===== src/rtl/rr_onehot_arbiter_pkg.sv =====
// Shared definitions for the round-robin one-hot arbiter: FSM state encoding
// and the default hold limit used when the preemption build option is on.
package rr_onehot_arbiter_pkg;

    typedef enum logic {
        ARB_IDLE = 1'b0,
        ARB_OWN  = 1'b1
    } arb_state_e;

    localparam int ARB_MAX_HOLD_DEFAULT = 8;

endpackage


===== src/rtl/rr_onehot_arbiter_rr_pick.sv =====
// Combinational circular priority picker. Returns the first set bit of req at
// or above the one-hot ptr position, wrapping around. A zero ptr is treated as
// bit 0 so the picker never stalls on a corrupted pointer.
module rr_pick #(
    parameter int N = 4
) (
    input  logic [N-1:0] req,
    input  logic [N-1:0] ptr,
    output logic [N-1:0] pick
);

    logic [N-1:0]   ptr_eff;
    logic [N-1:0]   mask_lo;
    logic [2*N-1:0] req_dbl;
    logic [2*N-1:0] req_lsb;

    // Double-width scan: the lower copy only exposes bits at/above ptr, the
    // upper copy supplies the wrap-around candidates, lowest set bit wins.
    always_comb begin
        ptr_eff = (ptr == '0) ? N'(1) : ptr;
        mask_lo = ~(ptr_eff - N'(1));
        req_dbl = {req, req & mask_lo};
        req_lsb = req_dbl & (~req_dbl + (2*N)'(1));
        pick    = req_lsb[N-1:0] | req_lsb[2*N-1:N];
    end

endmodule


===== src/rtl/rr_onehot_arbiter.sv =====
// Round-robin arbiter with a one-hot rotating priority ring and a registered
// one-hot grant. Ownership is held while the owner keeps req high.
// Build option ARB_PREEMPT_EN: revokes the grant after MAX_HOLD cycles when
// another requester is waiting; without it no hold counter exists.
module rr_onehot_arbiter
    import rr_onehot_arbiter_pkg::*;
#(
    parameter int NREQ     = 4,
    parameter int MAX_HOLD = ARB_MAX_HOLD_DEFAULT,
    parameter int HOLD_W   = 4
) (
    input  logic                    clk,
    input  logic                    reset,
    input  logic [NREQ-1:0]         req,
    output logic [NREQ-1:0]         grant,
    output logic                    grant_valid,
    output logic [$clog2(NREQ)-1:0] grant_idx,
    output logic                    busy
);

    localparam int IDX_W = $clog2(NREQ);

    arb_state_e      state_q, state_d;
    logic [NREQ-1:0] grant_q, grant_d;
    logic [NREQ-1:0] ptr_q, ptr_d;
    logic [NREQ-1:0] pick;
    logic            release_now;

    rr_pick #(.N(NREQ)) u_pick (
        .req  (req),
        .ptr  (ptr_q),
        .pick (pick)
    );

`ifdef ARB_PREEMPT_EN
    logic [HOLD_W-1:0] hold_q, hold_d;
    logic              revoke;

    // Revoke once the owner has used its hold budget and someone else waits.
    always_comb begin
        revoke = (hold_q == HOLD_W'(MAX_HOLD - 1)) && ((req & ~grant_q) != '0);
    end
`endif

    // Next-state logic: grant on IDLE, release (or revoke) on OWN.
    always_comb begin
        state_d     = state_q;
        grant_d     = grant_q;
        ptr_d       = (ptr_q == '0) ? NREQ'(1) : ptr_q;
        release_now = ((req & grant_q) == '0);
`ifdef ARB_PREEMPT_EN
        hold_d      = hold_q;
        release_now = release_now || revoke;
`endif
        case (state_q)
            ARB_IDLE: begin
                if (req != '0) begin
                    grant_d = pick;
                    state_d = ARB_OWN;
`ifdef ARB_PREEMPT_EN
                    hold_d  = '0;
`endif
                end
            end
            ARB_OWN: begin
                if (release_now) begin
                    grant_d = '0;
                    state_d = ARB_IDLE;
                    ptr_d   = {grant_q[NREQ-2:0], grant_q[NREQ-1]};
                    if ({grant_q[NREQ-2:0], grant_q[NREQ-1]} == '0) begin
                        ptr_d = NREQ'(1);
                    end
                end
`ifdef ARB_PREEMPT_EN
                else if (hold_q != HOLD_W'(MAX_HOLD)) begin
                    hold_d = hold_q + HOLD_W'(1);
                end
`endif
            end
            default: begin
                state_d = ARB_IDLE;
                grant_d = '0;
            end
        endcase
    end

    // State, grant and pointer registers; reset clears grant immediately.
    always_ff @(posedge clk or posedge reset) begin
        if (reset) begin
            state_q <= ARB_IDLE;
            grant_q <= '0;
            ptr_q   <= NREQ'(1);
        end else begin
            state_q <= state_d;
            grant_q <= grant_d;
            ptr_q   <= ptr_d;
        end
    end

`ifdef ARB_PREEMPT_EN
    // Consecutive-hold counter, saturating at MAX_HOLD.
    always_ff @(posedge clk or posedge reset) begin
        if (reset) begin
            hold_q <= '0;
        end else begin
            hold_q <= hold_d;
        end
    end
`endif

    // Outputs decoded from the registered grant and state.
    always_comb begin
        grant       = grant_q;
        grant_valid = (grant_q != '0);
        busy        = (state_q == ARB_OWN);
        grant_idx   = '0;
        for (int i = 0; i < NREQ; i++) begin
            if (grant_q[i]) begin
                grant_idx = grant_idx | IDX_W'(i);
            end
        end
    end

endmodule


===== config.mk =====
export PLATFORM = ihp-sg13g2
export DESIGN_NAME = rr_onehot_arbiter
export DESIGN_NICKNAME = d
export VERILOG_FILES = /design/src/rtl/rr_onehot_arbiter_pkg.sv /design/src/rtl/rr_onehot_arbiter_rr_pick.sv /design/src/rtl/rr_onehot_arbiter.sv
export SDC_FILE = /design/constraint.sdc
export NUM_CORES = 1
export LEC_CHECK = 0
export BUFFER_PORTS_ARGS = -buffer_cell sg13g2_buf_2
export CAP_MARGIN = 40
export CORE_AREA = 24 24 87 90
export CTS_BUF_LIST = sg13g2_buf_8 sg13g2_buf_16
export DETAILED_ROUTE_END_ITERATION = 10
export DIE_AREA = 0 0 111 114
export HOLD_SLACK_MARGIN = 0.15
export PLACE_DENSITY_LB_ADDON = 0.05
export SYNTH_ARGS = -nofsm -noshare
export SYNTH_HDL_FRONTEND = slang
export SYNTH_SLANG_ARGS = --single-unit
export TNS_END_PERCENT = 5

===== constraint.sdc =====
create_clock -name clk -period 1.6 [get_ports clk]
set_input_delay 0 -clock clk [delete_from_list [all_inputs] [get_ports clk]]
set_output_delay 0 -clock clk [all_outputs]
set_load 0.005 [all_outputs]

# After elaboration in Yosys (flattened, before gate mapping)
# Cells that the tools add are included.
[word_totals]
register_bits = 9
latch_bits = 0
mem_bits_rw = 0
rom_bits = 0
in_bits = 6
out_inout_bits = 8
n_memories = 0
[op_classes]
n_addsub = 2
mul = 0
n_div = 0
n_lt_le_gt_ge = 0
eq_ne = 2
shift = 0
n_mux = 13
bitwise = 7
reduce_logical = 6
[ops]
columns = ["operator", "count"]
rows = [
  ["$mux W4", 6],
  ["$logic_not A4 Y1", 3],
  ["$add A8 B1 Y8 const B", 1],
  ["$and A4 B4 Y4", 2],
  ["$and A8 B8 Y8", 1],
  ["$not A8 Y8", 1],
  ["$pmux W4 S2", 1],
  ["$reduce_bool A4 Y1", 2],
  ["$mux W2", 2],
  ["$not A4 Y4", 1],
  ["$or A4 B4 Y4", 1],
  ["$sub A4 B1 Y4 const B", 1],
  ["$mux W1", 3],
  ["$ne A2 B1 Y1 const B", 1],
  ["$ne A2 B2 Y1 const B", 1],
  ["$pmux W1 S2", 1],
  ["$reduce_and A2 Y1", 1],
  ["$not A1 Y1", 1],
]

# Depth between registers and ports, before layout
# Gate-level depths: netlist of run 1.
[logic_depth]
depth_word = 11
depth_mapped = 6
depth_no_buf = 5

# Cells and area by module
# Synthesis of run 1 repeated with hierarchy kept, for this count alone.
[unflattened]
hier_cells = 89
area_unflattened_um2 = 1279.0
[by_module_without_submodules]
columns = ["module", "instances", "cells_per_inst", "area_each_um2", "seq_area_each_um2"]
rows = [
  ["rr_onehot_arbiter", 1, 54, 934.3, 440.9],
  ["rr_pick", 1, 35, 344.7, 0.0],
]

# Worst setup path after synthesis of run 1
# OpenSTA, ideal clock, no wires.
[synth_timing]
path_kind = "reg-to-reg"
start = "register ptr_q[0]"
end = "register grant_q[1] (netlist: grant[1])"
t_arrival_ps = 731
t_required_ps = 1472
slack_ps = 742
path_stages_with_launch = 6
path_buffers = 1
cell_sequence = "dfrbpq_1 buf_8 nor2b_2 mux2_2 nor2b_1 o21ai_1"
[synth_via]
elab_chain_len = 11
[synth_rtl]
columns = ["element", "line_no", "text"]
rows = [
  ["start: declaration", "rr_onehot_arbiter.sv:25", "logic [NREQ-1:0] ptr_q, ptr_d;"],
  ["start signal: assignment", "rr_onehot_arbiter.sv:96", "ptr_q <= ptr_d;"],
  ["$logic_not A4 Y1", "rr_onehot_arbiter_rr_pick.sv:20", "ptr_eff = (ptr == '0) ? N'(1) : ptr;"],
  ["$mux W4 (*)", "rr_onehot_arbiter_rr_pick.sv:20", ""],
  ["$sub A4 B1 Y4 (*)", "rr_onehot_arbiter_rr_pick.sv:21", "mask_lo = ~(ptr_eff - N'(1));"],
  ["$not A4 Y4 (*)", "rr_onehot_arbiter_rr_pick.sv:21", ""],
  ["$and A4 B4 Y4 (*)", "rr_onehot_arbiter_rr_pick.sv:22", "req_dbl = {req, req & mask_lo};"],
  ["$not A8 Y8", "rr_onehot_arbiter_rr_pick.sv:23", "req_lsb = req_dbl & (~req_dbl + (2*N)'(1));"],
  ["$add A8 B1 Y8", "rr_onehot_arbiter_rr_pick.sv:23", ""],
  ["$and A8 B8 Y8 (*)", "rr_onehot_arbiter_rr_pick.sv:23", ""],
  ["$or A4 B4 Y4 (*)", "rr_onehot_arbiter_rr_pick.sv:24", "pick = req_lsb[N-1:0] | req_lsb[2*N-1:N];"],
  ["$mux W4 (*)", "rr_onehot_arbiter.sv:57", "if (req != '0) begin"],
  ["$pmux W4 S2 (*)", "rr_onehot_arbiter.sv:55", "case (state_q)"],
  ["end signal: assignment", "rr_onehot_arbiter.sv:95", "grant_q <= grant_d;"],
  ["end: declaration", "rr_onehot_arbiter.sv:24", "logic [NREQ-1:0] grant_q, grant_d;"],
]
# Mark *: on every way between the ends. The rest lies on a longest branch, timed or not. The select of a mux whose other input is x is not followed.
# A chain may end at the register's enable or synchronous reset.

# Final worst setup path of run 1
[layout_timing]
start = "input req[2]"
end = "register grant_q[3] (netlist: grant[3])"
[layout_via]
elab_chain_len = 7
elab_cells_between_ends = 13
[layout_rtl]
columns = ["element", "line_no", "text"]
rows = [
  ["start: declaration", "rr_onehot_arbiter.sv:14", "input logic [NREQ-1:0] req,"],
  ["$and A4 B4 Y4", "rr_onehot_arbiter_rr_pick.sv:22", ""],
  ["$not A8 Y8", "rr_onehot_arbiter_rr_pick.sv:23", ""],
  ["$add A8 B1 Y8", "rr_onehot_arbiter_rr_pick.sv:23", ""],
  ["$and A8 B8 Y8", "rr_onehot_arbiter_rr_pick.sv:23", ""],
  ["$or A4 B4 Y4", "rr_onehot_arbiter_rr_pick.sv:24", ""],
  ["$mux W4", "rr_onehot_arbiter.sv:57", ""],
  ["$pmux W4 S2", "rr_onehot_arbiter.sv:55", ""],
]
# Several ways; a longest one is shown, not always the timed one. The select of a mux whose other input is x is not followed.

==> results.md, run 1 <==
- Fin Setup TNS: 0 ps
- Sw power: 362 uW
- Register-to-Register Path Depth: 5
- First-pass GRT wire length: 4.45 mm
- Pre-CTS setup slack: 577 ps
- Slowest-stage cell, CP: dlygate4sd3_1
- Worst Hold End: grant[1]
- WP data required: 1580 ps
- Filler cells: 260
- Post-layout util: 38.1%
- Crit path DAT: 1020 ps
- Max-fanout violation count: 0
- Most frequent CP cell: nand2_1
- Clock transition at the registers of the reported paths: 30 ps
- Vias per inst: 6.15
- Critical Path Source Type: input pin
- Pre-Repair DR Iteration Count: 4
- Cts repair resizes: 0
- Post-CTS Setup Bufs: 0
- WHS Path Cells: 4
- Number of diodes: 0
- Final hold vios: 0
- Metal3 wire length: 1.20 mm
- Classification of the worst-slack hold path: in -> reg
- Max-slew violations: 0
- Clock root buffer master: buf_8
- Tot GR Track Use: 3.15%
- Finished layout cell area: 1450 um^2
- Power density over the cells: 810 nW/um^2
- N_taps: 0
- Io pins: 14
- CTS Buf Count: 3
- Delay-heaviest family, CP: buffers and inverters
- Core ar.: 3800 um^2
- Yosys cell types: 27
- Critical path, cell by cell: dlygate4sd3_1, buf_2, a22oi_1, nand2_1, a21o_1, nand2_1, nand4_1
- Fin Hold WS: 158 ps
- Outcome: completed
- R2R setup slack: 560 ps
- Crit Reg-Reg Startpoint: ptr_q[0]
- Remaining DRCs: 0
- DR WL/cell: 24.6 um
- Max-cap violations: 0
- Nets: 113
- Crit. End Element: flop
- Initial antenna violation count: 0
- Synthesized instance count: 86
- Final worst-path setup slack: 556 ps
- RSZ-0062 raised after global routing: no
- Worst slew pin tran: 188 ps
- 1st-iter DRT viols: 51
- Metal2 WL: 1.41 mm
- Largest net degree at the start of global routing: 9
- Global route total overflow: 0
- Number of global-route vias before repair: 718
- Clk sinks: 9
- Max Buffers Root-to-Sink: 2
- Max incr delay on CP: 360 ps
- Syn-to-layout area delta: 17.0%
- Crit path max fanout: 8
- Sequential share of power: 44.6%
- Placed instance area: 1320 um^2
- Internal: 813 uW
- Metal4 WL post-DR: 4 um
- Syn nets: 92
- Synth warn: 1
- H-tree depth: 1
- Number of port buffers: 13
- Area of the die: 12700 um^2
- DIE HEIGHT: 114 um
- Sw frac: 30.8%
- VDD IR max: 4230 uV
- WL final: 2.61 mm
- Fmax: 958 MHz
- Clock power share: 16.8%
- Routability congestion estimate: 0.493
- Logic pwr share: 38.7%
- Most frequent cells in the layout: buf_2 (13), o21ai_1 (11), dfrbpq_1 (9), nor2b_1 (6)
- Post-CTS Hold Buffers: 3
- Row Count: 16
- FF+latch count, synth: 9
- Syn Area/Cell: 14.4 um^2
- Critical path type: in -> reg
- Share of layout cells above drive strength 1: 19.8%
- CTS tree: built
- Tcrit/Tclk final: 65.3%
- Worst-skew pair later-pin latency: 120 ps
- Syn Std Cell Area: 1240 um^2
- FF-to-FF End: grant[1]
- Die X: 111 um
- Final Setup Violations: 0
- CP Buf/Inv Count: 2
- Min Tclk post-route: 1040 ps
- DP Wirelength: 2.10 mm
- Total number of vias: 652
- Slew HR: 92.5%
- Post-route ant nets: 0
- Sequential area share after synthesis: 35.6%
- Clock Skews: 2.69 ps
- Initial core utilization: 32.6%
- Lkg Pwr: 0.151 uW
- Leading cell type in the layout, fill and taps excluded: buf_2
- Hold Path Origin: req[0]
==> worst max path at each step <==
stage	slack, ps	depth (start not counted)	start	to
final	560	7	req[2]	grant[3]
after global routing	460	7	req[3]	grant[3]
after CTS	560	7	req[3]	grant[3]
after detailed placement	580	5	ptr_q[0]	grant[1]
after global placement	610	5	ptr_q[0]	grant[1]
after floorplan	740	5	ptr_q[0]	grant[1]
==> synth_stat cells (all sizes together) <==
master	count	share of area [%]
inv	4	1.8
and4	1	1.2
or3	2	2.1
a22oi	4	3.5
dfrbpq	9	36
nand2	7	4.7
mux2	4	6.0
nor3	4	2.9
nand3b	2	2.1
buf	5	5.6
nor2	1	0.59
nand3	3	2.2
and2	2	1.5
a21oi	5	3.7
nand2b	5	3.7
nor4	1	1.8
o21ai	11	8.1
a21o	3	3.1
nor2b	7	5.4
nand4	3	2.6
or2	3	2.2
==> power groups by stage <==
stage                     clock [uW]  combinational (uW)  sequential (uW)
after floorplan                    0                 364              480
after global placement             0                 463              529
after detailed placement           0                 454              528
after CTS                        200                 460              525
after global routing             213                 517              537
final                            197                 454              523
==> worst min-delay path, cell delays in order <==
cell and delay [ps]:
buf_2 90, nor3_1 60, nand3_1 40, o21ai_1 50
==> kinds of logic (layout without fill, tap and decap cells) <==
group	after synthesis	in the layout	synth area share, %
and+or+nand+nor	41	41	32.8
AOI/OAI and AO/OA	23	23	18.3
DFF	9	9	35.6
buffers and inverters	9	29	7.32
muxes	4	4	6.00
==> cell type report <==
class | instances | area, um^2 | area share [%]
clock buffers | 3 | 70.8 | 4.88
clock inverters | 1 | 5.44 | 0.375
inverters | 4 | 21.8 | 1.50
multi-input cells | 68 | 708 | 48.8
flip-flops and latches | 9 | 441 | 30.4
repair buffers | 21 | 203 | 14.0
==> metrics by stage <==
stage,total power (uW),cells
after CTS,1190,106
after detailed placement,982,99
after floorplan,844,86
after global placement,992,99
final,1170,106
after global routing,1270,106
==> flip-flops by register name, summed over array words and instances (netlist names) <==
signal and cells:
grant 4, ptr_q 4, busy 1
==> routing by layer <==
| layer | vias to the layer above | share of wire (%) | global-route usage, % |
|---|---|---|---|
| Metal5 | - | 0 | 0 |
| Metal4 | 0 | 0.15 | 0 |
| Metal3 | 2 | 46 | 5.20 |
| Metal2 | 298 | 54 | 7.71 |
| Metal1 | 352 | - | - |
(Power assumes the default switching activity.)
==> inputs of run 2 (changes only) <==
==> constraint.sdc (replaced) <==
create_clock -name clk -period 0.85 [get_ports clk]
set_input_delay 0 -clock clk [delete_from_list [all_inputs] [get_ports clk]]
set_output_delay 0 -clock clk [all_outputs]
set_load 0.005 [all_outputs]
==> run 2 against run 1 <==
  * The flow now finishes with violations (setup timing)
  * Largest cell class unchanged
  * Sequential share of layout area decreased by 3.5 points
  * Critical path type is now reg -> reg
  * Highest routed layer unchanged
  * Combinational power rose to 2.6 times the previous value
  * Clock skew barely moved
  * Power increased by 110%
==> results.md, run 2 (same netlist as run 1, synthesis figures left out) <==
- Outcome: complete, but fails checks
- Failing checks: setup timing
- Fin Hold WS: 154 ps
- Die X: 111 um
- Critical Path Stages: 5
- Area of the die: 12700 um^2
- Largest net degree at the start of global routing: 8
- Crit Reg-Reg Startpoint: grant[3]
- Filler cells: 269
- Max-fanout violation count: 0
- Critical path type: reg -> reg
- Pre-CTS setup slack: -39.7 ps
- CP Buf/Inv Count: 0
- Number of diodes: 0
- 1st-iter DRT viols: 55
- Final worst-path setup slack: -16.4 ps
- CTS tree: built
- DIE HEIGHT: 114 um
- Nets: 138
- Critical Path Source Type: flop
- Worst slew pin tran: 198 ps
- Global route total overflow: 0
- Pre-Repair DR Iteration Count: 4
- Io pins: 14
- Register area: 450 um^2
- Fmax: 1150 MHz
- Metal3 wire length: 1.28 mm
- Critical path, cell by cell: a22oi_1, and2_2, nand2_2, nor3_2, nand2b_1
- Leading cell type in the layout, fill and taps excluded: buf_1
- Power density over the cells: 1500 nW/um^2
- Hold Path Origin: req[0]
- Lkg Pwr: 0.137 uW
- DP Wirelength: 2.46 mm
- WP data required: 860 ps
- DR WL/cell: 23.3 um
- Total number of vias: 765
- Final cell count without fillers: 131
- Number of global-route vias before repair: 786
- Multi-input gate area: 731 um^2
- Crit path max fanout: 5
- Final hold vios: 0
- Max incr delay on CP: 190 ps
- Tot GR Track Use: 3.45%
- Crit. End Element: flop
- Max-cap violations: 0
- Post-route ant nets: 0
- Tcrit/Tclk final: 102%
- Register-to-Register Path Depth: 5
- Initial antenna violation count: 0
- First-pass GRT wire length: 4.76 mm
- VDD IR max: 9310 uV
- Worst setup path start: grant[3]
- Core ar.: 3800 um^2
- H-tree depth: 1
- Max-slew violations: 0
- Final Setup Violations: 4
- Crit path DAT: 880 ps
- Syn-to-layout area delta: 35.0%
- Worst-skew pair later-pin latency: 120 ps
- Routability congestion estimate: 0.486
- Row Count: 16
- Max Buffers Root-to-Sink: 2
- Delay-heaviest family, CP: simple AND/OR/NAND/NOR gates
- Clock transition at the registers of the reported paths: 30 ps
- Clk sinks: 9
- Metal2 WL: 1.75 mm
- Share of layout cells above drive strength 1: 29.8%
- CTS Buf Count: 3
- WL final: 3.05 mm
- WHS Path Cells: 4
- Slew HR: 92.1%
- Clock Skews: 2.43 ps
- Vias per inst: 5.84
- Initial core utilization: 32.6%
- RSZ-0062 raised after global routing: yes
- Most frequent cells in the layout: buf_1 (25), buf_2 (19), o21ai_1 (11)
- Remaining DRCs: 0
- Placed Cells: 124
- Number of port buffers: 13
- Slowest-stage cell, CP: dfrbpq_2
- Clock root buffer master: buf_8
- Metal4 WL post-DR: 12 um
- Classification of the worst-slack hold path: in -> reg
- N_taps: 0
- Min Tclk post-route: 866 ps
==> run 2: changes by cell type in the layout (fill, tap and decap cells not counted), sizes merged <==
| cell | delta |
|---|---|
| buf | +27 |
| dlygate4sd3 | -2 |
==> run 2: through the flow <==
stage                     utilization [%]  cell area [um^2]  setup TNS (ps)  power [uW]
after floorplan                         -              1240               0        1590
after global routing                 44.0              1670            -516        2670
after detailed placement             40.2              1530            -123        2040
after global placement               40.2              1530            -164        2050
after CTS                            43.8              1670           -33.8        2510
final                                44.0              1670           -41.5        2510
==> run 2: path summary, 6_finish.rpt <==
path	endpoint	slack (ps)
setup reg to reg	ptr_q[0]	-20
hold / removal	grant[1]	150
setup / recovery	ptr_q[0]	-20
min in group asynchronous	ptr_q[3]	240
hold reg to reg	busy	340
max in group asynchronous	ptr_q[2]	490
==> run 2: routing by layer <==
metal / part of all wire, % / vias up / GRT usage (%)
Metal5: 0 / - / 0
Metal4: 0.39 / 0 / 0
Metal3: 42 / 6 / 5.43
Metal2: 57 / 357 / 8.83
Metal1: - / 402 / -
==> run 2: area by class of cell <==
type,instances,share of cell area (%)
Sequential cell,9,26.9
Clock inverter,1,0.325
Inverter,4,1.30
Timing Repair Buffer,46,23.5
Multi-Input combinational cell,68,43.7
Clock buffer,3,4.23
==> run 2: worst register-to-register path, stage by stage (launching register included) <==
cell      delay, ps
dfrbpq_2        190
a22oi_1         110
and2_2          140
nand2_2         110
nor3_2          110
nand2b_1         80
==> run 2: power breakdown <==
part	switching (uW)	total, uW	internal (uW)
registers	99.2	930	831
clock network	121	385	263
logic	569	1200	629
total	789	2510	1720
==> run 2: repair_timing <==
action / in CTS / in global routing
pin swaps: 5 / 6
hold buffers: 1 / 0
gates resized for setup: 10 / 3
setup buffers: 2 / 0
setup endpoints to repair: 5 / 8
hold endpoints to repair: 1 / 0
